==> src/rtl/muxed_enable_register_if.sv <==
// Data-side bundle for muxed_enable_register: two candidate words, select, write enable,
// plus the observed mux output and registered value.
interface muxed_enable_register_if #(
    parameter int WIDTH = 32
);
    logic [WIDTH-1:0] d0;
    logic [WIDTH-1:0] d1;
    logic             sel;
    logic             enable;
    logic [WIDTH-1:0] d_mux;
    logic [WIDTH-1:0] q;

    modport master (
        output d0,
        output d1,
        output sel,
        output enable,
        input  d_mux,
        input  q
    );

    modport slave (
        input  d0,
        input  d1,
        input  sel,
        input  enable,
        output d_mux,
        output q
    );
endinterface

==> src/rtl/muxed_enable_register.sv <==
// CP0 storage element: a 2:1 vector mux feeding an enabled flop bank with an
// asynchronous, active-high reset to a configurable value.

module mux2v #(
    parameter int WIDTH = 32
) (
    output logic [WIDTH-1:0] out,
    input  logic [WIDTH-1:0] A,
    input  logic [WIDTH-1:0] B,
    input  logic             sel
);
    // An unknown select propagates as unknown data rather than favouring either input.
    always_comb begin
        out = 'x;
        case (sel)
            1'b0:    out = A;
            1'b1:    out = B;
            default: out = 'x;
        endcase
    end
endmodule

module register #(
    parameter int               WIDTH       = 32,
    parameter logic [WIDTH-1:0] RESET_VALUE = '0
) (
    output logic [WIDTH-1:0] q,
    input  logic [WIDTH-1:0] d,
    input  logic             clk,
    input  logic             enable,
    input  logic             reset
);
    // Reset may be a combinational term such as ERET || reset, so it is asynchronous.
    always_ff @(posedge clk or posedge reset) begin
        if (reset) begin
            q <= RESET_VALUE;
        end else if (enable) begin
            q <= d;
        end
    end
endmodule

module muxed_enable_register #(
    parameter int               WIDTH       = 32,
    parameter logic [WIDTH-1:0] RESET_VALUE = '0
) (
    input  logic                    clock,
    input  logic                    reset,
    muxed_enable_register_if.slave  bus
);
    logic [WIDTH-1:0] d_mux;
    logic [WIDTH-1:0] q;

    mux2v #(WIDTH) u_mux (d_mux, bus.d0, bus.d1, bus.sel);

    register #(WIDTH, RESET_VALUE) u_reg (q, d_mux, clock, bus.enable, reset);

    assign bus.d_mux = d_mux;
    assign bus.q     = q;
endmodule

==> src/flat_wrapper.sv <==
// flat-port wrapper written by rule: the top's interface ports become plain ports
module muxed_enable_register_flat 
#(
    parameter int               WIDTH       = 32,
    parameter logic [WIDTH-1:0] RESET_VALUE = '0
)
  (clock, reset, bus_d0, bus_d1, bus_sel, bus_enable, bus_d_mux, bus_q);
  muxed_enable_register_if #(.WIDTH(WIDTH)) bus_i ();
  input  logic clock;
  input  logic reset;
  input wire logic [$bits(bus_i.d0)-1:0] bus_d0;
  input wire logic [$bits(bus_i.d1)-1:0] bus_d1;
  input wire logic [$bits(bus_i.sel)-1:0] bus_sel;
  input wire logic [$bits(bus_i.enable)-1:0] bus_enable;
  output wire logic [$bits(bus_i.d_mux)-1:0] bus_d_mux;
  output wire logic [$bits(bus_i.q)-1:0] bus_q;
  assign bus_i.d0 = bus_d0;
  assign bus_i.d1 = bus_d1;
  assign bus_i.sel = bus_sel;
  assign bus_i.enable = bus_enable;
  assign bus_d_mux = bus_i.d_mux;
  assign bus_q = bus_i.q;
  muxed_enable_register #(.WIDTH(WIDTH), .RESET_VALUE(RESET_VALUE)) u_core (.clock(clock), .reset(reset), .bus(bus_i));
endmodule
==> config.mk <==
export PLATFORM = asap7
export DESIGN_NAME = muxed_enable_register_flat
export DESIGN_NICKNAME = d
export VERILOG_FILES = /design/src/rtl/muxed_enable_register_if.sv /design/src/rtl/muxed_enable_register.sv /design/src/flat_wrapper.sv
export SDC_FILE = /design/constraint.sdc
export NUM_CORES = 1
export LEC_CHECK = 0
export BUFFER_PORTS_ARGS = -buffer_cell BUFx2_ASAP7_75t_R
export CAP_MARGIN = 25
export CORE_MARGIN = 1.2
export CORE_UTILIZATION = 25
export CORNER = BC
export CTS_BUF_LIST = BUFx8_ASAP7_75t_R
export DETAILED_ROUTE_END_ITERATION = 6
export GPL_TIMING_DRIVEN = 0
export PLACE_DENSITY = 0.62
export RECOVER_POWER = 25
export SYNTH_ARGS = -nofsm -noshare
export SYNTH_HDL_FRONTEND = slang
export SYNTH_SLANG_ARGS = --single-unit
==> constraint.sdc <==
# times in ps, capacitances in fF
create_clock -name clock -period 100 [get_ports clock]
set_input_delay 5 -clock clock [delete_from_list [all_inputs] [get_ports clock]]
set_output_delay 5 -clock clock [all_outputs]
set_load 1 [all_outputs]
==> asap7_excerpts/config.mk <==
# Some lines of asap7/config.mk
# The design's config.mk overrides what is set with ?=.
export DONT_USE_CELLS          = *x1p*_ASAP7* *xp*_ASAP7*
export DONT_USE_CELLS          += SDF* ICG*
export PLACE_DENSITY ?= 0.60
export MIN_ROUTING_LAYER       ?= M2
export MIN_CLK_ROUTING_LAYER   ?= M4
export MAX_ROUTING_LAYER       ?= M7
==> asap7_excerpts/tech.lef <==
# Some lines of asap7/lef/asap7_tech_1x_201209.lef
LAYER M2
  TYPE ROUTING ;
  DIRECTION HORIZONTAL ;
  WIDTH 0.018 ;
  PITCH 0.045 0.036 ;
END M2
LAYER M3
  TYPE ROUTING ;
  DIRECTION VERTICAL ;
  PITCH 0.036 ;
  WIDTH 0.018 ;
END M3
LAYER M4
  TYPE ROUTING ;
  DIRECTION HORIZONTAL ;
  PITCH 0.048 ;
  WIDTH 0.024 ;
END M4
LAYER M5
  TYPE ROUTING ;
  DIRECTION VERTICAL ;
  PITCH 0.048 ;
  WIDTH 0.024 ;
END M5
LAYER M6
  TYPE ROUTING ;
  DIRECTION HORIZONTAL ;
  PITCH 0.064 ;
  WIDTH 0.032 ;
END M6
LAYER M7
  TYPE ROUTING ;
  DIRECTION VERTICAL ;
  PITCH 0.064 ;
  WIDTH 0.032 ;
  TYPE ROUTING ;
  DIRECTION VERTICAL ;
END M7
# Some lines of asap7/lef/asap7sc7p5t_28_R_1x_220121a.lef
SITE asap7sc7p5t
  CLASS CORE ;
  SIZE 0.054 BY 0.270 ;
END asap7sc7p5t
==> asap7_excerpts/setRC.tcl <==
# Some lines of asap7/setRC.tcl
# Resistance in kohm and capacitance in fF, per um of wire. Final timing uses extracted values instead.
set_layer_rc -layer M2 -resistance 4.62311E-02 -capacitance 1.84542E-01
set_layer_rc -layer M3 -resistance 3.63251E-02 -capacitance 1.53955E-01
set_layer_rc -layer M4 -resistance 2.03083E-02 -capacitance 1.89434E-01
set_layer_rc -layer M5 -resistance 1.93005E-02 -capacitance 1.71593E-01
set_layer_rc -layer M6 -resistance 1.18619E-02 -capacitance 1.76146E-01
set_layer_rc -layer M7 -resistance 1.25311E-02 -capacitance 1.47030E-01
set_wire_rc -signal -resistance 3.23151E-02 -capacitance 1.73323E-01
set_wire_rc -clock -resistance 5.13971E-02 -capacitance 1.44549E-01
==> asap7_excerpts/cells.lib <==
/* Excerpt of the cell library that the flow read, with its values unchanged. Cells: for some kinds
   of gate, the type with the most total area after synthesis (run 1). Some cells of the worst setup
   path after layout (run 1) are included. Some of that path's arcs have their delay table, in full.
   All files have the units and conditions of the first. Everything else is left out. */
/* asap7/lib/NLDM/asap7sc7p5t_AO_RVT_FF_nldm_211120.lib.gz */
library (asap7sc7p5t_AO_RVT_FF_nldm_211120) {
  delay_model : table_lookup;
  capacitive_load_unit (1,ff);
  leakage_power_unit : "1pW";
  time_unit : "1ps";
  voltage_unit : "1V";
  nom_temperature : 0;
  nom_voltage : 0.77;
  operating_conditions (PVT_0P77V_0C) {
    process : 1;
    temperature : 0;
    voltage : 0.77;
  }
  cell (AO21x2_ASAP7_75t_R) {
    area : 0.10206;
    leakage_power () {
      value : 117.924;
    }
    pin (Y) {
      direction : output;
      function : "(A1 * A2) + (B)";
      max_capacitance : 92.16;
    }
    pin (A1) {
      direction : input;
      capacitance : 0.619635;
    }
    pin (A2) {
      direction : input;
      capacitance : 0.635558;
    }
    pin (B) {
      direction : input;
      capacitance : 0.635811;
    }
  }
}
/* asap7/lib/NLDM/asap7sc7p5t_INVBUF_RVT_FF_nldm_220122.lib.gz */
library (asap7sc7p5t_INVBUF_RVT_FF_nldm_211120) {
  lu_table_template (delay_template_7x7_x1) {
    variable_1 : input_net_transition;
    variable_2 : total_output_net_capacitance;
  }
  cell (BUFx3_ASAP7_75t_R) {
    area : 0.08748;
    pin (Y) {
      direction : output;
      function : "A";
      max_capacitance : 92.16;
      timing () {
        related_pin : "A";
        timing_sense : positive_unate;
        timing_type : combinational;
        cell_rise (delay_template_7x7_x1) {
          index_1 ("5, 10, 20, 40, 80, 160, 320");
          index_2 ("1.44, 2.88, 5.76, 11.52, 23.04, 46.08, 92.16");
          values ( \
            "11.5991, 13.2707, 16.1685, 21.4832, 31.7658, 52.1587, 92.8633", \
            "13.1278, 14.7776, 17.6644, 22.9715, 33.2555, 53.6453, 94.3518", \
            "15.8255, 17.495, 20.3944, 25.6585, 35.9459, 56.3511, 97.0527", \
            "19.397, 21.1285, 24.0605, 29.4169, 39.6587, 60.0748, 100.767", \
            "24.01, 25.8579, 28.8689, 34.2457, 44.549, 64.9698, 105.804", \
            "29.7434, 31.8028, 35.0564, 40.4207, 50.6544, 71.1613, 111.883", \
            "36.184, 38.5544, 42.1955, 48.0169, 58.3653, 78.6883, 119.356" \
          );
        }
      }
    }
    pin (A) {
      direction : input;
      capacitance : 0.693513;
    }
  }
  cell (INVx1_ASAP7_75t_R) {
    area : 0.04374;
    pin (Y) {
      direction : output;
      function : "!A";
      max_capacitance : 46.08;
      timing () {
        related_pin : "A";
        timing_sense : negative_unate;
        timing_type : combinational;
        cell_rise (delay_template_7x7_x1) {
          index_1 ("5, 10, 20, 40, 80, 160, 320");
          index_2 ("0.72, 1.44, 2.88, 5.76, 11.52, 23.04, 46.08");
          values ( \
            "5.14806, 7.10554, 10.9386, 18.4988, 33.611, 63.8098, 124.057", \
            "6.61307, 8.77241, 12.5882, 20.1878, 35.2695, 65.3812, 125.717", \
            "8.68634, 11.5546, 16.0743, 23.6779, 38.7117, 68.7532, 129.057", \
            "11.5826, 15.3862, 21.4407, 30.6086, 45.8807, 76.0423, 136.01", \
            "15.5679, 20.7902, 28.861, 41.2033, 59.6935, 89.9615, 149.886", \
            "21.3729, 28.3053, 39.0587, 55.8996, 80.5968, 117.616, 178.899", \
            "30.1036, 39.2435, 53.6985, 75.924, 109.691, 159.007, 233.942" \
          );
        }
      }
    }
    pin (A) {
      direction : input;
      capacitance : 0.683716;
    }
  }
}
/* asap7/lib/NLDM/asap7sc7p5t_OA_RVT_FF_nldm_211120.lib.gz */
library (asap7sc7p5t_OA_RVT_FF_nldm_211120) {
  cell (OA21x2_ASAP7_75t_R) {
    area : 0.10206;
    leakage_power () {
      value : 118.393;
    }
    pin (Y) {
      direction : output;
      function : "(A1 * B) + (A2 * B)";
      max_capacitance : 92.16;
    }
    pin (A1) {
      direction : input;
      capacitance : 0.618357;
    }
    pin (A2) {
      direction : input;
      capacitance : 0.64849;
    }
    pin (B) {
      direction : input;
      capacitance : 0.636321;
    }
  }
}
/* asap7/lib/NLDM/asap7sc7p5t_SIMPLE_RVT_FF_nldm_211120.lib.gz */
library (asap7sc7p5t_SIMPLE_RVT_FF_nldm_250407) {
  cell (AND2x2_ASAP7_75t_R) {
    area : 0.08748;
    cell_leakage_power : 91.3895;
    leakage_power () {
      value : 91.3895;
    }
    pin (Y) {
      direction : output;
      function : "(A * B)";
      max_capacitance : 92.16;
    }
    pin (A) {
      direction : input;
      capacitance : 0.565527;
    }
    pin (B) {
      direction : input;
      capacitance : 0.577011;
    }
  }
  cell (NAND2x1_ASAP7_75t_R) {
    area : 0.08748;
    cell_leakage_power : 73.0228;
    leakage_power () {
      value : 73.0228;
    }
    pin (Y) {
      direction : output;
      function : "(!A) + (!B)";
      max_capacitance : 46.08;
    }
    pin (A) {
      direction : input;
      capacitance : 1.07898;
    }
    pin (B) {
      direction : input;
      capacitance : 1.08055;
    }
  }
}
/* asap7/lib/NLDM/asap7sc7p5t_SEQ_RVT_FF_nldm_220123.lib */
library (asap7sc7p5t_SEQ_RVT_FF_nldm_220123) {
  lu_table_template (delay_template_7x7) {
    variable_1 : input_net_transition;
    variable_2 : total_output_net_capacitance;
  }
  cell (DFFASRHQNx1_ASAP7_75t_R) {
    area : 0.37908;
    leakage_power () {
      value : 190.671;
    }
    pin (QN) {
      direction : output;
      function : "IQN";
      max_capacitance : 46.08;
      timing () {
        related_pin : "CLK";
        timing_sense : non_unate;
        timing_type : rising_edge;
        cell_fall (delay_template_7x7) {
          index_1 ("5, 10, 20, 40, 80, 160, 320");
          index_2 ("0.72, 1.44, 2.88, 5.76, 11.52, 23.04, 46.08");
          values ( \
            "36.5224, 40.4407, 46.7566, 56.3899, 71.9257, 99.6584, 153.253", \
            "38.0546, 41.9779, 48.2945, 57.9249, 73.4601, 101.169, 154.744", \
            "40.8568, 44.7739, 51.0991, 60.73, 76.2625, 103.966, 157.508", \
            "45.0069, 48.9207, 55.2367, 64.8754, 80.4174, 108.155, 161.747", \
            "50.5199, 54.4289, 60.7485, 70.3828, 85.9414, 113.695, 167.257", \
            "57.7569, 61.6462, 67.9493, 77.5765, 93.1119, 120.851, 174.49", \
            "66.8251, 70.6945, 76.9778, 86.5942, 102.135, 129.85, 183.41" \
          );
        }
      }
    }
    pin (CLK) {
      direction : input;
      capacitance : 0.503152;
    }
    pin (D) {
      direction : input;
      capacitance : 0.623429;
    }
    pin (RESETN) {
      direction : input;
      capacitance : 0.802909;
    }
    pin (SETN) {
      direction : input;
      capacitance : 1.16446;
    }
    ff (IQN,IQNN) {
      clear : "!SETN";
      clocked_on : "CLK";
      next_state : "!D";
      preset : "!RESETN";
    }
  }
}
**The excerpt's cells in the synthesized netlist (run 1)**

Instances and area:

| cell | count | area of all instances (um^2) |
|---|---|---|
| DFFASRHQNx1 | 32 | 12.131 |
| OA21x2 | 32 | 3.266 |
| AO21x2 | 30 | 3.062 |
| AND2x2 | 32 | 2.799 |
| NAND2x1 | 32 | 2.799 |
| INVx1 | 33 | 1.443 |
| other types (5) | 17 | 1.648 |
| total | 208 | 27.148 |

**Cell delays on the worst setup path of the routed design (run 1)**

Loads are pin plus wire capacitance. Wire resistance can move a delay away from a plain table lookup.

- Kind: reg2out
- Clock arrival at the launching flip-flop: 35.3 ps

Arcs:

| cell | arc | transitions | wire delay to the input (ps) | input transition (ps) | fanout | load (fF) | arc delay (ps) | arrival at the output (ps) |
|---|---|---|---|---|---|---|---|---|
| DFFASRHQNx1 | CLK to QN | rise to fall | 0.0 | 10.7 | 2 | 1.81 | 43.7 | 79.0 |
| INVx1 | A to Y | fall to rise | 0.2 | 21.6 | 1 | 0.81 | 9.2 | 88.5 |
| BUFx3 | A to Y | rise to rise | 0.1 | 10.8 | 1 | 1.49 | 13.3 | 101.9 |

- Arrival: 102.1 ps
- Data required time: 95.0 ps
- Path slack: -7.1 ps

==> metrics.txt, run 1 <==
# TYPE chip_impl_metric gauge
chip_impl_metric{name="timing.final.setup_violations",unit=""} 32
chip_impl_info{name="hold_path_end",value="u_core.u_reg.q[28]$_DFFE_PP0P_"} 1
chip_impl_metric{name="clk-insertion-delay-late",unit="ps"} 35
chip_impl_metric{name="synth_async_sr_flop_share",unit="%"} 100
chip_impl_metric{name="gr-usage-all-layers",unit="%"} 6.02
chip_impl_metric{name="synth_simple_gate_area_share",unit="%"} 20.6
chip_impl_info{name="timing.setup.critical_path_class",value="flop to output pin"} 1
chip_impl_metric{name="synthAdderAreaFrac",unit="%"} 0
chip_impl_metric{name="wl",unit="µm"} 805
chip_impl_metric{name="grt-ovfl-total",unit=""} 0
chip_impl_metric{name="power_leakage",unit="nW"} 25.8
chip_impl_metric{name="vias",unit=""} 2656
chip_impl_metric{name="critical_path.max_stage_delay",unit="ps"} 44
chip_impl_metric{name="die_area",unit="µm²"} 164
chip_impl_metric{name="routabilityCongestion",unit=""} 0.527
chip_impl_metric{name="detailedPlacementHpwl",unit="µm"} 621
chip_impl_info{name="crit-reg2reg-launch",value="u_core.u_reg.q[30]$_DFFE_PP0P_"} 1
chip_impl_metric{name="wl_per_cell",unit="µm"} 1.57
chip_impl_info{name="min_from",value="bus_enable"} 1
chip_impl_metric{name="synth-compound-area-share",unit="%"} 24.0
chip_impl_metric{name="finalInstanceArea",unit="µm²"} 46.9
chip_impl_metric{name="clk_pin_slew",unit="ps"} 11
chip_impl_metric{name="path_max_fanout",unit=""} 2
chip_impl_info{name="critPathLaunchType",value="flop"} 1
chip_impl_metric{name="via_count_of_the_first_global_routing_pass",unit=""} 2749
chip_impl_info{name="synth_most_common_cell",value="INVx1"} 1
chip_impl_info{name="cts_tree",value="built"} 1
chip_impl_info{name="worst_path_max_delay_cell",value="DFFASRHQNx1"} 1
chip_impl_metric{name="final.min_clock_period",unit="ps"} 107
chip_impl_metric{name="postRouteAntennaNets",unit=""} 0
chip_impl_metric{name="power_per_cell_area",unit="nW/µm²"} 33200
chip_impl_metric{name="cts_max_level",unit=""} 2
chip_impl_metric{name="fin_hold_ws",unit="ps"} 0.941
chip_impl_metric{name="maximum_buffer_depth_of_the_clock_tree",unit=""} 2
chip_impl_info{name="synthDominantAreaCellType",value="DFFASRHQNx1"} 1
chip_impl_info{name="dominant_combinational_cell_family_by_area_after_synthesis",value="compound AO/OA/AOI/OAI gates"} 1
chip_impl_metric{name="drt_iter0_markers",unit=""} 54
chip_impl_info{name="grt_setup_unrepaired",value="true"} 1
chip_impl_metric{name="max_slew.worst_pin.slew",unit="ps"} 110
chip_impl_metric{name="nets",unit=""} 504
chip_impl_metric{name="postSynthAreaPerCell",unit="µm²"} 0.131
chip_impl_metric{name="crit_arrival",unit="ps"} 102
chip_impl_metric{name="fmax",unit="MHz"} 9340
chip_impl_metric{name="post_synth_inst_count",unit=""} 208
chip_impl_metric{name="largest_register_ffs",unit=""} 32
chip_impl_metric{name="routed_via_density",unit=""} 5.19
chip_impl_info{name="registers_with_the_most_flip_flops",value="u_core.u_reg.q x32"} 1
chip_impl_metric{name="yosysTopAreaCellShare",unit="%"} 44.7
chip_impl_metric{name="detail_route.drc_violations",unit=""} 0
chip_impl_info{name="min_path_type",value="primary input to flop"} 1
chip_impl_metric{name="initial_utilization",unit="%"} 25.5
chip_impl_info{name="critical_path.cell_chain",value="INVx1 -> BUFx3"} 1
chip_impl_metric{name="timing.clock.skew",unit="ps"} 0
chip_impl_metric{name="die_height",unit="µm"} 12.8
chip_impl_info{name="synth_top_flop_cell",value="DFFASRHQNx1"} 1
chip_impl_metric{name="timing.max_cap.violations",unit=""} 0
chip_impl_metric{name="worst_ep_required_time",unit="ps"} 95
chip_impl_metric{name="reg2reg_slack",unit="ps"} 3
chip_impl_info{name="failed_checks",value="negative setup slack"} 1
chip_impl_metric{name="grt_max_degree",unit=""} 33
chip_impl_metric{name="worst_r2r_path_depth",unit=""} 3
chip_impl_metric{name="finalMaxSlewViolations",unit=""} 0
chip_impl_metric{name="antenna_cells_inserted",unit=""} 0
chip_impl_metric{name="slew_headroom",unit="%"} 65.6
chip_impl_info{name="top_register",value="u_core.u_reg.q"} 1
chip_impl_metric{name="share_of_final_layout_standard_cells_stronger_than_drive_strength_1",unit="%"} 70.0
chip_impl_metric{name="final_hold_viol_count",unit=""} 0
chip_impl_info{name="synth_top_cells_by_area",value="DFFASRHQNx1, OA21x2, AO21x2"} 1
chip_impl_metric{name="post_synth_xor_area_fraction",unit="%"} 0
chip_impl_metric{name="detailedPlace.worstSlack",unit="ps"} -15.1
chip_impl_info{name="cts-root-buf",value="BUFx8"} 1
chip_impl_metric{name="port-buffer-count",unit=""} 131
chip_impl_metric{name="finalCritPeriodShare",unit="%"} 107
chip_impl_info{name="netlist_top_cells_count",value="INVx1, AND2x2, DFFASRHQNx1, NAND2x1, OA21x2"} 1
chip_impl_info{name="timing.critical_path.to_type",value="output pin"} 1
chip_impl_metric{name="syn_area",unit="µm²"} 27.1
chip_impl_metric{name="die_width",unit="µm"} 12.8
chip_impl_info{name="run_status",value="finished, violations left"} 1
chip_impl_metric{name="setup_ws",unit="ps"} -7.11
chip_impl_metric{name="area_delta_synth_final",unit="%"} 72.6
chip_impl_metric{name="drtPass1Iterations",unit=""} 3
chip_impl_metric{name="place_area",unit="µm²"} 40.3
chip_impl_metric{name="ioPinCount",unit=""} 132
chip_impl_metric{name="fp.coreArea",unit="µm²"} 106
chip_impl_metric{name="first_pass_grt_wire_length",unit="mm"} 1.26
chip_impl_info{name="r2r_path_end",value="u_core.u_reg.q[30]$_DFFE_PP0P_"} 1
chip_impl_metric{name="cts_num_sinks",unit=""} 32
chip_impl_metric{name="synth.yosys.seq_area_share",unit="%"} 44.7
chip_impl_metric{name="numCtsBuffers",unit=""} 5
chip_impl_metric{name="min_path_cells",unit=""} 4
chip_impl_metric{name="max-vdd-ir-drop",unit="mV"} 9.71
chip_impl_metric{name="number_of_cell_rows",unit=""} 38
chip_impl_metric{name="ys_warn_count",unit=""} 1
chip_impl_metric{name="ys_ff_latch",unit=""} 32
chip_impl_metric{name="synth.lib_cells_used.distinct",unit=""} 11
==> power breakdown <==
part	internal, mW	leakage, nW	switching, mW
clock	0.315	1.07	0.164
combinational	0.359	20.8	0.214
sequential	0.471	3.87	0.0309
total	1.14	25.8	0.409
==> cell families after synthesis <==
kind of cell | after synthesis
flops | 32
simple gates | 64
compound gates | 64
other cells | 1
buf+inv | 47
==> stage by stage <==
step	std cells	setup TNS [ps]	util [%]	total power, mW
2_1_floorplan	239	0	-	0.775
3_3_place_gp	446	-370	37.9	0.963
3_5_place_dp	446	-390	37.9	0.967
4_1_cts	506	-188	43.5	1.56
5_1_grt	512	-267	44.1	1.61
6_report	512	-150	44.1	1.55
==> worst max-delay path by stage <==
stage	startpoint	end	slack, ps	depth (start not counted)
global route	u_core.u_reg.q[15]$_DFFE_PP0P_	bus_q[15]	-11	2
finish	u_core.u_reg.q[3]$_DFFE_PP0P_	bus_q[3]	-7	2
CTS	u_core.u_reg.q[1]$_DFFE_PP0P_	bus_q[1]	-9	2
global placement	bus_enable	u_core.u_reg.q[21]$_DFFE_PP0P_	-14	5
floorplan	bus_enable	u_core.u_reg.q[10]$_DFFE_PP0P_	10	4
detailed placement	bus_enable	u_core.u_reg.q[21]$_DFFE_PP0P_	-15	5
==> layout by cell type, fill, tap and decap left out, types with 2 or more instances in the layout <==
master         n
AND2x2        32
BUFx3         63
TIEHIx1       32
DFFASRHQNx1   32
INVx1         33
OA21x2        32
BUFx8          7
NAND2x1       32
BUFx2        132
AO21x1         2
BUFx6f         6
AO21x2        30
==> cell type report <==
type,instances,area [µm²]
Sequential cell,32,12.1
Tie cell,32,1.40
Clock buffer,7,1.22
Multi-Input combinational cell,128,12.1
Fill cell,616,59.5
Buffer,12,1.31
Timing Repair Buffer,190,14.9
Tap cell,76,2.22
Inverter,35,1.57
==> worst max-delay path, delay by kind of cell (launching register included) <==
kind / cells / cell delay (ps)
flops: 1 / 44
buf+inv: 2 / 23
==> what timing repair did <==
action | in CTS | in global routing
hold endpoints to repair | 27 | 5
setup buffers | 25 | 4
cloned | 1 | 0
resized for setup | 35 | 0
hold buffers | 27 | 1
setup endpoints to repair | 36 | 32
==> routing by layer <==
layer	track usage, %	wire (µm)	up-vias
M3	11.7	359	173
M7	0	0	-
M2	12.2	298	1347
M1	-	-	1062
M6	0	0	0
M4	2.81	84	74
M5	2.89	62	0
(Power assumes the default switching activity.)
==> run 2, diff against run 1 <==
CELL_PAD_IN_SITES_DETAIL_PLACEMENT = 1   (was not set)
CELL_PAD_IN_SITES_GLOBAL_PLACEMENT = 2   (was not set)
PLACE_DENSITY = 0.89   (was 0.62)
SYNTH_HIERARCHICAL = 1   (was not set)
SYNTH_MINIMUM_KEEP_SIZE = 0   (was not set)
==> metrics.txt, run 2 <==
# TYPE chip_impl_metric gauge
chip_impl_info{name="run_status",value="finished, violations left"} 1
chip_impl_info{name="failed_checks",value="negative setup slack"} 1
chip_impl_metric{name="numCtsBuffers",unit=""} 5
chip_impl_metric{name="finalMaxSlewViolations",unit=""} 0
chip_impl_metric{name="internal_power",unit="mW"} 1.06
chip_impl_info{name="r2r_path_end",value="u_core/u_reg/q[14]$_DFFE_PP0P_"} 1
chip_impl_metric{name="fin_hold_ws",unit="ps"} 1.82
chip_impl_metric{name="port-buffer-count",unit=""} 130
chip_impl_metric{name="ys_ff_latch",unit=""} 32
chip_impl_info{name="cts-root-buf",value="BUFx8"} 1
chip_impl_metric{name="number_of_cell_rows",unit=""} 39
chip_impl_info{name="cts_tree",value="built"} 1
chip_impl_info{name="leading_cell_types_in_the_layout_fill_and_taps_excluded",value="BUFx2, BUFx3, INVx1"} 1
chip_impl_metric{name="post_synth_inst_count",unit=""} 240
chip_impl_metric{name="nets",unit=""} 512
chip_impl_metric{name="syn_area",unit="µm²"} 29.3
chip_impl_info{name="synthDominantAreaCellType",value="DFFASRHQNx1"} 1
chip_impl_info{name="netlist_top_cells_count",value="INVx1, AND2x2, DFFASRHQNx1, NAND2x1, OA21x2"} 1
chip_impl_metric{name="clk_pin_slew",unit="ps"} 10
chip_impl_metric{name="wl",unit="µm"} 871
chip_impl_metric{name="timing.clock.skew",unit="ps"} 0
chip_impl_info{name="registers_with_the_most_flip_flops",value="u_core/u_reg/q x32"} 1
chip_impl_metric{name="drt_iter0_markers",unit=""} 19
chip_impl_metric{name="reg2reg_slack",unit="ps"} -0.8
chip_impl_metric{name="slew_headroom",unit="%"} 70.8
chip_impl_metric{name="finalCritPeriodShare",unit="%"} 105
chip_impl_metric{name="m3_usage",unit="%"} 11.6
chip_impl_info{name="busiest_layer",value="M3"} 1
chip_impl_metric{name="antenna_cells_inserted",unit=""} 0
chip_impl_metric{name="finalPower",unit="mW"} 1.47
chip_impl_metric{name="comb_power_share",unit="%"} 41.1
chip_impl_metric{name="p_seq_share",unit="%"} 33.1
chip_impl_metric{name="vias",unit=""} 2665
chip_impl_metric{name="m4RoutedLength",unit="µm"} 85
chip_impl_metric{name="grt_max_degree",unit=""} 33
chip_impl_metric{name="place_area",unit="µm²"} 42.4
chip_impl_metric{name="postRouteAntennaNets",unit=""} 0
chip_impl_metric{name="crit_arrival",unit="ps"} 100
chip_impl_info{name="critical_path.startpoint",value="u_core/u_reg/q[21]$_DFFE_PP0P_"} 1
chip_impl_metric{name="worst_ep_required_time",unit="ps"} 95
chip_impl_metric{name="die_height",unit="µm"} 13.2
chip_impl_metric{name="detail_route.drc_violations",unit=""} 0
chip_impl_metric{name="detailedPlacementHpwl",unit="µm"} 690
chip_impl_metric{name="ys_warn_count",unit=""} 35
chip_impl_metric{name="first_pass_grt_wire_length",unit="mm"} 1.34
chip_impl_metric{name="m2Wirelength",unit="µm"} 326
chip_impl_metric{name="routabilityCongestion",unit=""} 0.538
chip_impl_metric{name="cts_max_level",unit=""} 2
chip_impl_metric{name="finalInstanceArea",unit="µm²"} 47.1
chip_impl_metric{name="wl_per_cell",unit="µm"} 1.68
chip_impl_metric{name="power.switching",unit="mW"} 0.407
chip_impl_metric{name="routed_via_density",unit=""} 5.13
chip_impl_metric{name="max_slew.worst_pin.slew",unit="ps"} 93.3
chip_impl_metric{name="fp.coreArea",unit="µm²"} 113
chip_impl_metric{name="power_per_cell_area",unit="nW/µm²"} 31200
chip_impl_metric{name="drtPass1Iterations",unit=""} 4
chip_impl_info{name="synth_top_flop_cell",value="DFFASRHQNx1"} 1
chip_impl_metric{name="final.min_clock_period",unit="ps"} 105
chip_impl_metric{name="setup_ws",unit="ps"} -5.47
chip_impl_info{name="grt_setup_unrepaired",value="true"} 1
chip_impl_metric{name="pwr-share-clk",unit="%"} 25.8
chip_impl_info{name="timing.critical_path.to_type",value="output pin"} 1
chip_impl_metric{name="fmax",unit="MHz"} 9480
chip_impl_info{name="min_path_type",value="primary input to async pin"} 1
chip_impl_metric{name="yosysTopAreaCellShare",unit="%"} 41.4
chip_impl_info{name="critPathLaunchType",value="flop"} 1
chip_impl_metric{name="grt_use_m2",unit="%"} 11.4
chip_impl_metric{name="postSynthAreaPerCell",unit="µm²"} 0.122
chip_impl_metric{name="max-vdd-ir-drop",unit="mV"} 10.0
chip_impl_metric{name="maximum_buffer_depth_of_the_clock_tree",unit=""} 2
chip_impl_metric{name="setup-tns-final",unit="ps"} -89.0
chip_impl_info{name="critical_path.cell_chain",value="INVx1 -> BUFx3"} 1
chip_impl_info{name="synth_top_cells_by_area",value="DFFASRHQNx1, OA21x2, AO21x2"} 1
chip_impl_metric{name="die_width",unit="µm"} 13.2
chip_impl_metric{name="m3RoutedLength",unit="µm"} 396
chip_impl_info{name="timing.setup.critical_path_class",value="flop to output pin"} 1
chip_impl_metric{name="via_count_of_the_first_global_routing_pass",unit=""} 2758
chip_impl_metric{name="detailedPlace.worstSlack",unit="ps"} -28.0
chip_impl_metric{name="critical_path.max_stage_delay",unit="ps"} 40
chip_impl_metric{name="ioPinCount",unit=""} 132
chip_impl_metric{name="largest_register_ffs",unit=""} 32
chip_impl_metric{name="grt_use_m4",unit="%"} 3.18
chip_impl_info{name="final_common_cell",value="BUFx2"} 1
chip_impl_metric{name="clk-insertion-delay-late",unit="ps"} 35
chip_impl_metric{name="timing.max_cap.violations",unit=""} 0
chip_impl_metric{name="synth.lib_cells_used.distinct",unit=""} 13
chip_impl_metric{name="final_hold_viol_count",unit=""} 0
chip_impl_metric{name="share_of_final_layout_standard_cells_stronger_than_drive_strength_1",unit="%"} 63.1
chip_impl_metric{name="path_max_fanout",unit=""} 2
chip_impl_metric{name="netSwitchingFraction",unit="%"} 27.7
chip_impl_info{name="top_register",value="u_core/u_reg/q"} 1
chip_impl_info{name="crit-reg2reg-launch",value="u_core/u_reg/q[14]$_DFFE_PP0P_"} 1
chip_impl_metric{name="gr-usage-all-layers",unit="%"} 5.91
chip_impl_metric{name="initial_utilization",unit="%"} 25.9
chip_impl_info{name="endpoint",value="bus_q[21]"} 1
chip_impl_metric{name="cts_num_sinks",unit=""} 32
chip_impl_info{name="worst_path_max_delay_cell",value="DFFASRHQNx1"} 1
chip_impl_metric{name="synth.yosys.seq_area_share",unit="%"} 41.4
chip_impl_info{name="synth_most_common_cell",value="INVx1"} 1
chip_impl_metric{name="timing.final.setup_violations",unit=""} 34
chip_impl_metric{name="worst_r2r_path_depth",unit=""} 4
chip_impl_metric{name="synth_async_sr_flop_share",unit="%"} 100
chip_impl_metric{name="grt-ovfl-total",unit=""} 0
chip_impl_metric{name="power_leakage",unit="nW"} 26.1
chip_impl_metric{name="die_area",unit="µm²"} 175
chip_impl_metric{name="area_delta_synth_final",unit="%"} 60.9
run 2: changes by cell type after synthesis:
cell	delta
BUFx12f	+4
BUFx2	-6
BUFx3	+3
BUFx4f	+3
BUFx6f	-3
INVx1	+32
INVx2	-1
run 2: worst max-delay path: cells and delay by family, from the launching register on:
family   cells  cell delay (ps)
flops        1               40
buf+inv      2               25
run 2: routing by layer:
metal	share of wire [%]	up-vias
M1	-	1076
M2	37	1358
M3	45	162
M4	9.8	69
M5	7.2	0
M6	0	0
M7	0	-
run 2: worst min-delay path by stage:
stage,to,slack [ps]
after floorplan,bus_d_mux[29],23
after global placement,u_core/u_reg/q[28]$_DFFE_PP0P_,25
after detailed placement,u_core/u_reg/q[27]$_DFFE_PP0P_,26
after CTS,u_core/u_reg/q[30]$_DFFE_PP0P_,3
after global routing,u_core/u_reg/q[28]$_DFFE_PP0P_,3
final,u_core/u_reg/q[6]$_DFFE_PP0P_,2
run 2: logic make-up after synthesis:
group / share of synthesized area [%]
flops: 41.4
compound gates: 22.2
buf+inv: 17.1
simple gates: 19.1
other cells: 0.149
run 2: area by class of cell:
type,instances,area (µm²)
plain buffers,13,2.13
clock buffers,5,0.875
fillers,823,66.0
inverters,66,2.92
multi-input cells,128,12.1
flip-flops and latches,32,12.1
well taps,78,2.27
tie cells,32,1.40
repair buffers,166,13.3
run 2: what timing repair did:
action	in CTS	in global routing
hold buffers	1	1
setup endpoints to repair	62	54
gates resized for setup	34	3
cloned	1	0
setup buffers	19	13
endpoints found under the hold margin	4	12
run 2: through the flow:
step	util [%]	instances
final	41.6	520
after CTS	40.3	505
after floorplan	-	271
after detailed placement	37.5	479
after global placement	37.5	479
after global routing	41.6	520
run 2: power groups by stage:
stage	clock (mW)	sequential, mW	combinational, mW
finish	0.380	0.486	0.603
global route	0.404	0.488	0.637
CTS	0.388	0.488	0.572
detailed placement	0	0.495	0.499
global placement	0	0.495	0.496
floorplan	0	0.493	0.307
==> run 3, diff against run 2 <==
==> constraint.sdc (replaced) <==
# times in ps, capacitances in fF
create_clock -name clock -period 100 [get_ports clock]
set_input_delay 0 -clock clock [delete_from_list [all_inputs] [get_ports clock]]
set_output_delay 0 -clock clock [all_outputs]
set_load 1 [all_outputs]
==> metrics.txt, run 3 (synthesized netlist as in run 2, its figures left out) <==
# TYPE chip_impl_metric gauge
chip_impl_metric{name="final_hold_viol_count",unit=""} 0
chip_impl_metric{name="die_width",unit="µm"} 13.2
chip_impl_metric{name="cts_max_level",unit=""} 2
chip_impl_metric{name="power_leakage",unit="nW"} 25.6
chip_impl_info{name="failed_checks",value="negative setup slack"} 1
chip_impl_info{name="top_register",value="u_core/u_reg/q"} 1
chip_impl_metric{name="port-buffer-count",unit=""} 130
chip_impl_metric{name="routabilityCongestion",unit=""} 0.538
chip_impl_metric{name="drt_iter0_markers",unit=""} 29
chip_impl_metric{name="m3RoutedLength",unit="µm"} 399
chip_impl_metric{name="initial_utilization",unit="%"} 25.9
chip_impl_metric{name="first_pass_grt_wire_length",unit="mm"} 1.30
chip_impl_metric{name="nets",unit=""} 507
chip_impl_metric{name="detailedPlacementHpwl",unit="µm"} 690
chip_impl_metric{name="max_slew.worst_pin.slew",unit="ps"} 94.3
chip_impl_metric{name="detail_route.drc_violations",unit=""} 0
chip_impl_metric{name="clk_pin_slew",unit="ps"} 10
chip_impl_metric{name="routed_via_density",unit=""} 5.16
chip_impl_metric{name="slew_headroom",unit="%"} 70.5
chip_impl_metric{name="die_height",unit="µm"} 13.2
chip_impl_info{name="registers_with_the_most_flip_flops",value="u_core/u_reg/q x32"} 1
chip_impl_metric{name="detailedPlace.worstSlack",unit="ps"} -23.0
chip_impl_metric{name="postRouteAntennaNets",unit=""} 0
chip_impl_metric{name="max-vdd-ir-drop",unit="mV"} 9.92
chip_impl_info{name="final_common_cell",value="BUFx2"} 1
chip_impl_metric{name="fp.coreArea",unit="µm²"} 113
chip_impl_metric{name="drtPass1Iterations",unit=""} 2
chip_impl_metric{name="timing.final.setup_violations",unit=""} 1
chip_impl_info{name="min_path_type",value="primary input to flop"} 1
chip_impl_metric{name="cts_num_sinks",unit=""} 32
chip_impl_metric{name="setup_ws",unit="ps"} -0.475
chip_impl_info{name="critical_path.cell_chain",value="INVx1 -> BUFx3"} 1
chip_impl_info{name="critPathLaunchType",value="flop"} 1
chip_impl_metric{name="path_max_fanout",unit=""} 2
chip_impl_metric{name="antenna_cells_inserted",unit=""} 0
chip_impl_metric{name="largest_register_ffs",unit=""} 32
chip_impl_metric{name="grt-ovfl-total",unit=""} 0
chip_impl_metric{name="ioPinCount",unit=""} 132
chip_impl_metric{name="worst_ep_required_time",unit="ps"} 100
chip_impl_metric{name="via_count_of_the_first_global_routing_pass",unit=""} 2650
chip_impl_metric{name="crit_arrival",unit="ps"} 100
chip_impl_metric{name="die_area",unit="µm²"} 175
chip_impl_metric{name="fmax",unit="MHz"} 9950
chip_impl_info{name="leading_cell_types_in_the_layout_fill_and_taps_excluded",value="BUFx2, INVx1, BUFx3"} 1
chip_impl_metric{name="share_of_final_layout_standard_cells_stronger_than_drive_strength_1",unit="%"} 62.7
chip_impl_metric{name="finalPower",unit="mW"} 1.45
chip_impl_info{name="worst_path_max_delay_cell",value="DFFASRHQNx1"} 1
chip_impl_metric{name="final.min_clock_period",unit="ps"} 100
chip_impl_metric{name="timing.clock.skew",unit="ps"} 0
chip_impl_info{name="path_delay_family",value="flip-flops"} 1
chip_impl_info{name="run_status",value="finished, violations left"} 1
chip_impl_metric{name="number_of_cell_rows",unit=""} 39
chip_impl_info{name="grt_setup_unrepaired",value="true"} 1
chip_impl_metric{name="m4RoutedLength",unit="µm"} 87
chip_impl_metric{name="fin_util",unit="%"} 41.1
chip_impl_metric{name="finalMaxSlewViolations",unit=""} 0
chip_impl_metric{name="wl_per_cell",unit="µm"} 1.69
chip_impl_metric{name="wl",unit="µm"} 868
chip_impl_metric{name="gr-usage-all-layers",unit="%"} 5.73
chip_impl_metric{name="number_of_placed_cells_counting_well_taps",unit=""} 479
chip_impl_metric{name="vias",unit=""} 2659
chip_impl_info{name="timing.setup.critical_path_class",value="flop to output pin"} 1
chip_impl_metric{name="area_delta_synth_final",unit="%"} 59.0
chip_impl_info{name="timing.critical_path.to_type",value="output pin"} 1
chip_impl_metric{name="numCtsBuffers",unit=""} 5
chip_impl_metric{name="maximum_buffer_depth_of_the_clock_tree",unit=""} 2
chip_impl_metric{name="m2Wirelength",unit="µm"} 316
chip_impl_metric{name="finalCritPeriodShare",unit="%"} 100
chip_impl_metric{name="worstPathBufferInverterCount",unit=""} 2
chip_impl_metric{name="timing.max_cap.violations",unit=""} 0
chip_impl_info{name="cts_tree",value="built"} 1
chip_impl_metric{name="power_per_cell_area",unit="nW/µm²"} 31200
chip_impl_metric{name="layoutNonFillerInstCount",unit=""} 515
chip_impl_metric{name="critical_path.max_stage_delay",unit="ps"} 40
chip_impl_metric{name="clk-insertion-delay-late",unit="ps"} 35
chip_impl_metric{name="grt_max_degree",unit=""} 33
chip_impl_info{name="cts-root-buf",value="BUFx8"} 1
run 3: cell types whose count changed in the layout (fill, tap and decap cells not counted), sizes merged:
| cell | delta |
|---|---|
| BUF | -5 |
run 3: worst reg2reg max path, delay by kind of cell (launching register included):
family / cells / stage delay [ps]
AO/OA/AOI/OAI: 1 / 14
buffers and inverters: 2 / 24
flip-flops: 1 / 40
run 3: final cells by class:
type,instances,area (µm²)
flip-flops and latches,32,12.1
clock buffers,5,0.875
inverters,66,2.90
multi-input cells,128,12.1
repair buffers,161,12.8
fillers,822,66.6
tie cells,32,1.40
well taps,78,2.27
plain buffers,13,2.10
run 3: path summary, 6_finish.rpt:
path                                                 from                              to  slack (ps)  cells after the start
min in group asynchronous                           reset   u_core/u_reg/q[6]$_DFFE_PP0P_           9                      4
min                                            bus_d0[23]  u_core/u_reg/q[23]$_DFFE_PP0P_         0.6                      5
max in group asynchronous                           reset  u_core/u_reg/q[26]$_DFFE_PP0P_          38                      5
max reg2reg                u_core/u_reg/q[21]$_DFFE_PP0P_  u_core/u_reg/q[21]$_DFFE_PP0P_           9                      3
max                        u_core/u_reg/q[21]$_DFFE_PP0P_                       bus_q[21]        -0.5                      2
min reg2reg                 u_core/u_reg/q[4]$_DFFE_PP0P_   u_core/u_reg/q[4]$_DFFE_PP0P_          50                      2
run 3: through the flow:
step,area [µm²],hold slack (ps),TNS (ps)
global route,46.5,0.723,-59.0
CTS,43.9,0.0392,-0.599
global placement,42.4,20.4,-614
detailed placement,42.4,21.1,-636
floorplan,30.6,13.5,0
finish,46.5,0.634,-0.475
run 3: repair_timing:
action | CTS | global route
setup buffers | 5 | 21
gates resized for setup | 7 | 24
hold buffers | 2 | 2
hold endpoints to repair | 29 | 12
endpoints found under the setup margin | 8 | 32
run 3: per-layer routing:
| layer | track usage (%) | vias to the layer above | part of all wire (%) |
|---|---|---|---|
| M1 | - | 1066 | - |
| M2 | 10.9 | 1353 | 36 |
| M3 | 11.3 | 171 | 46 |
| M4 | 3.20 | 69 | 10 |
| M5 | 2.86 | 0 | 7.4 |
| M6 | 0 | 0 | 0 |
| M7 | 0 | - | 0 |
run 3: where the power goes:
part           switching (mW)  internal (mW)  leakage [nW]
Clock                   0.154          0.226         0.761
Sequential             0.0157          0.471          3.87
Combinational           0.235          0.352          20.9
Total                   0.405           1.05          25.6
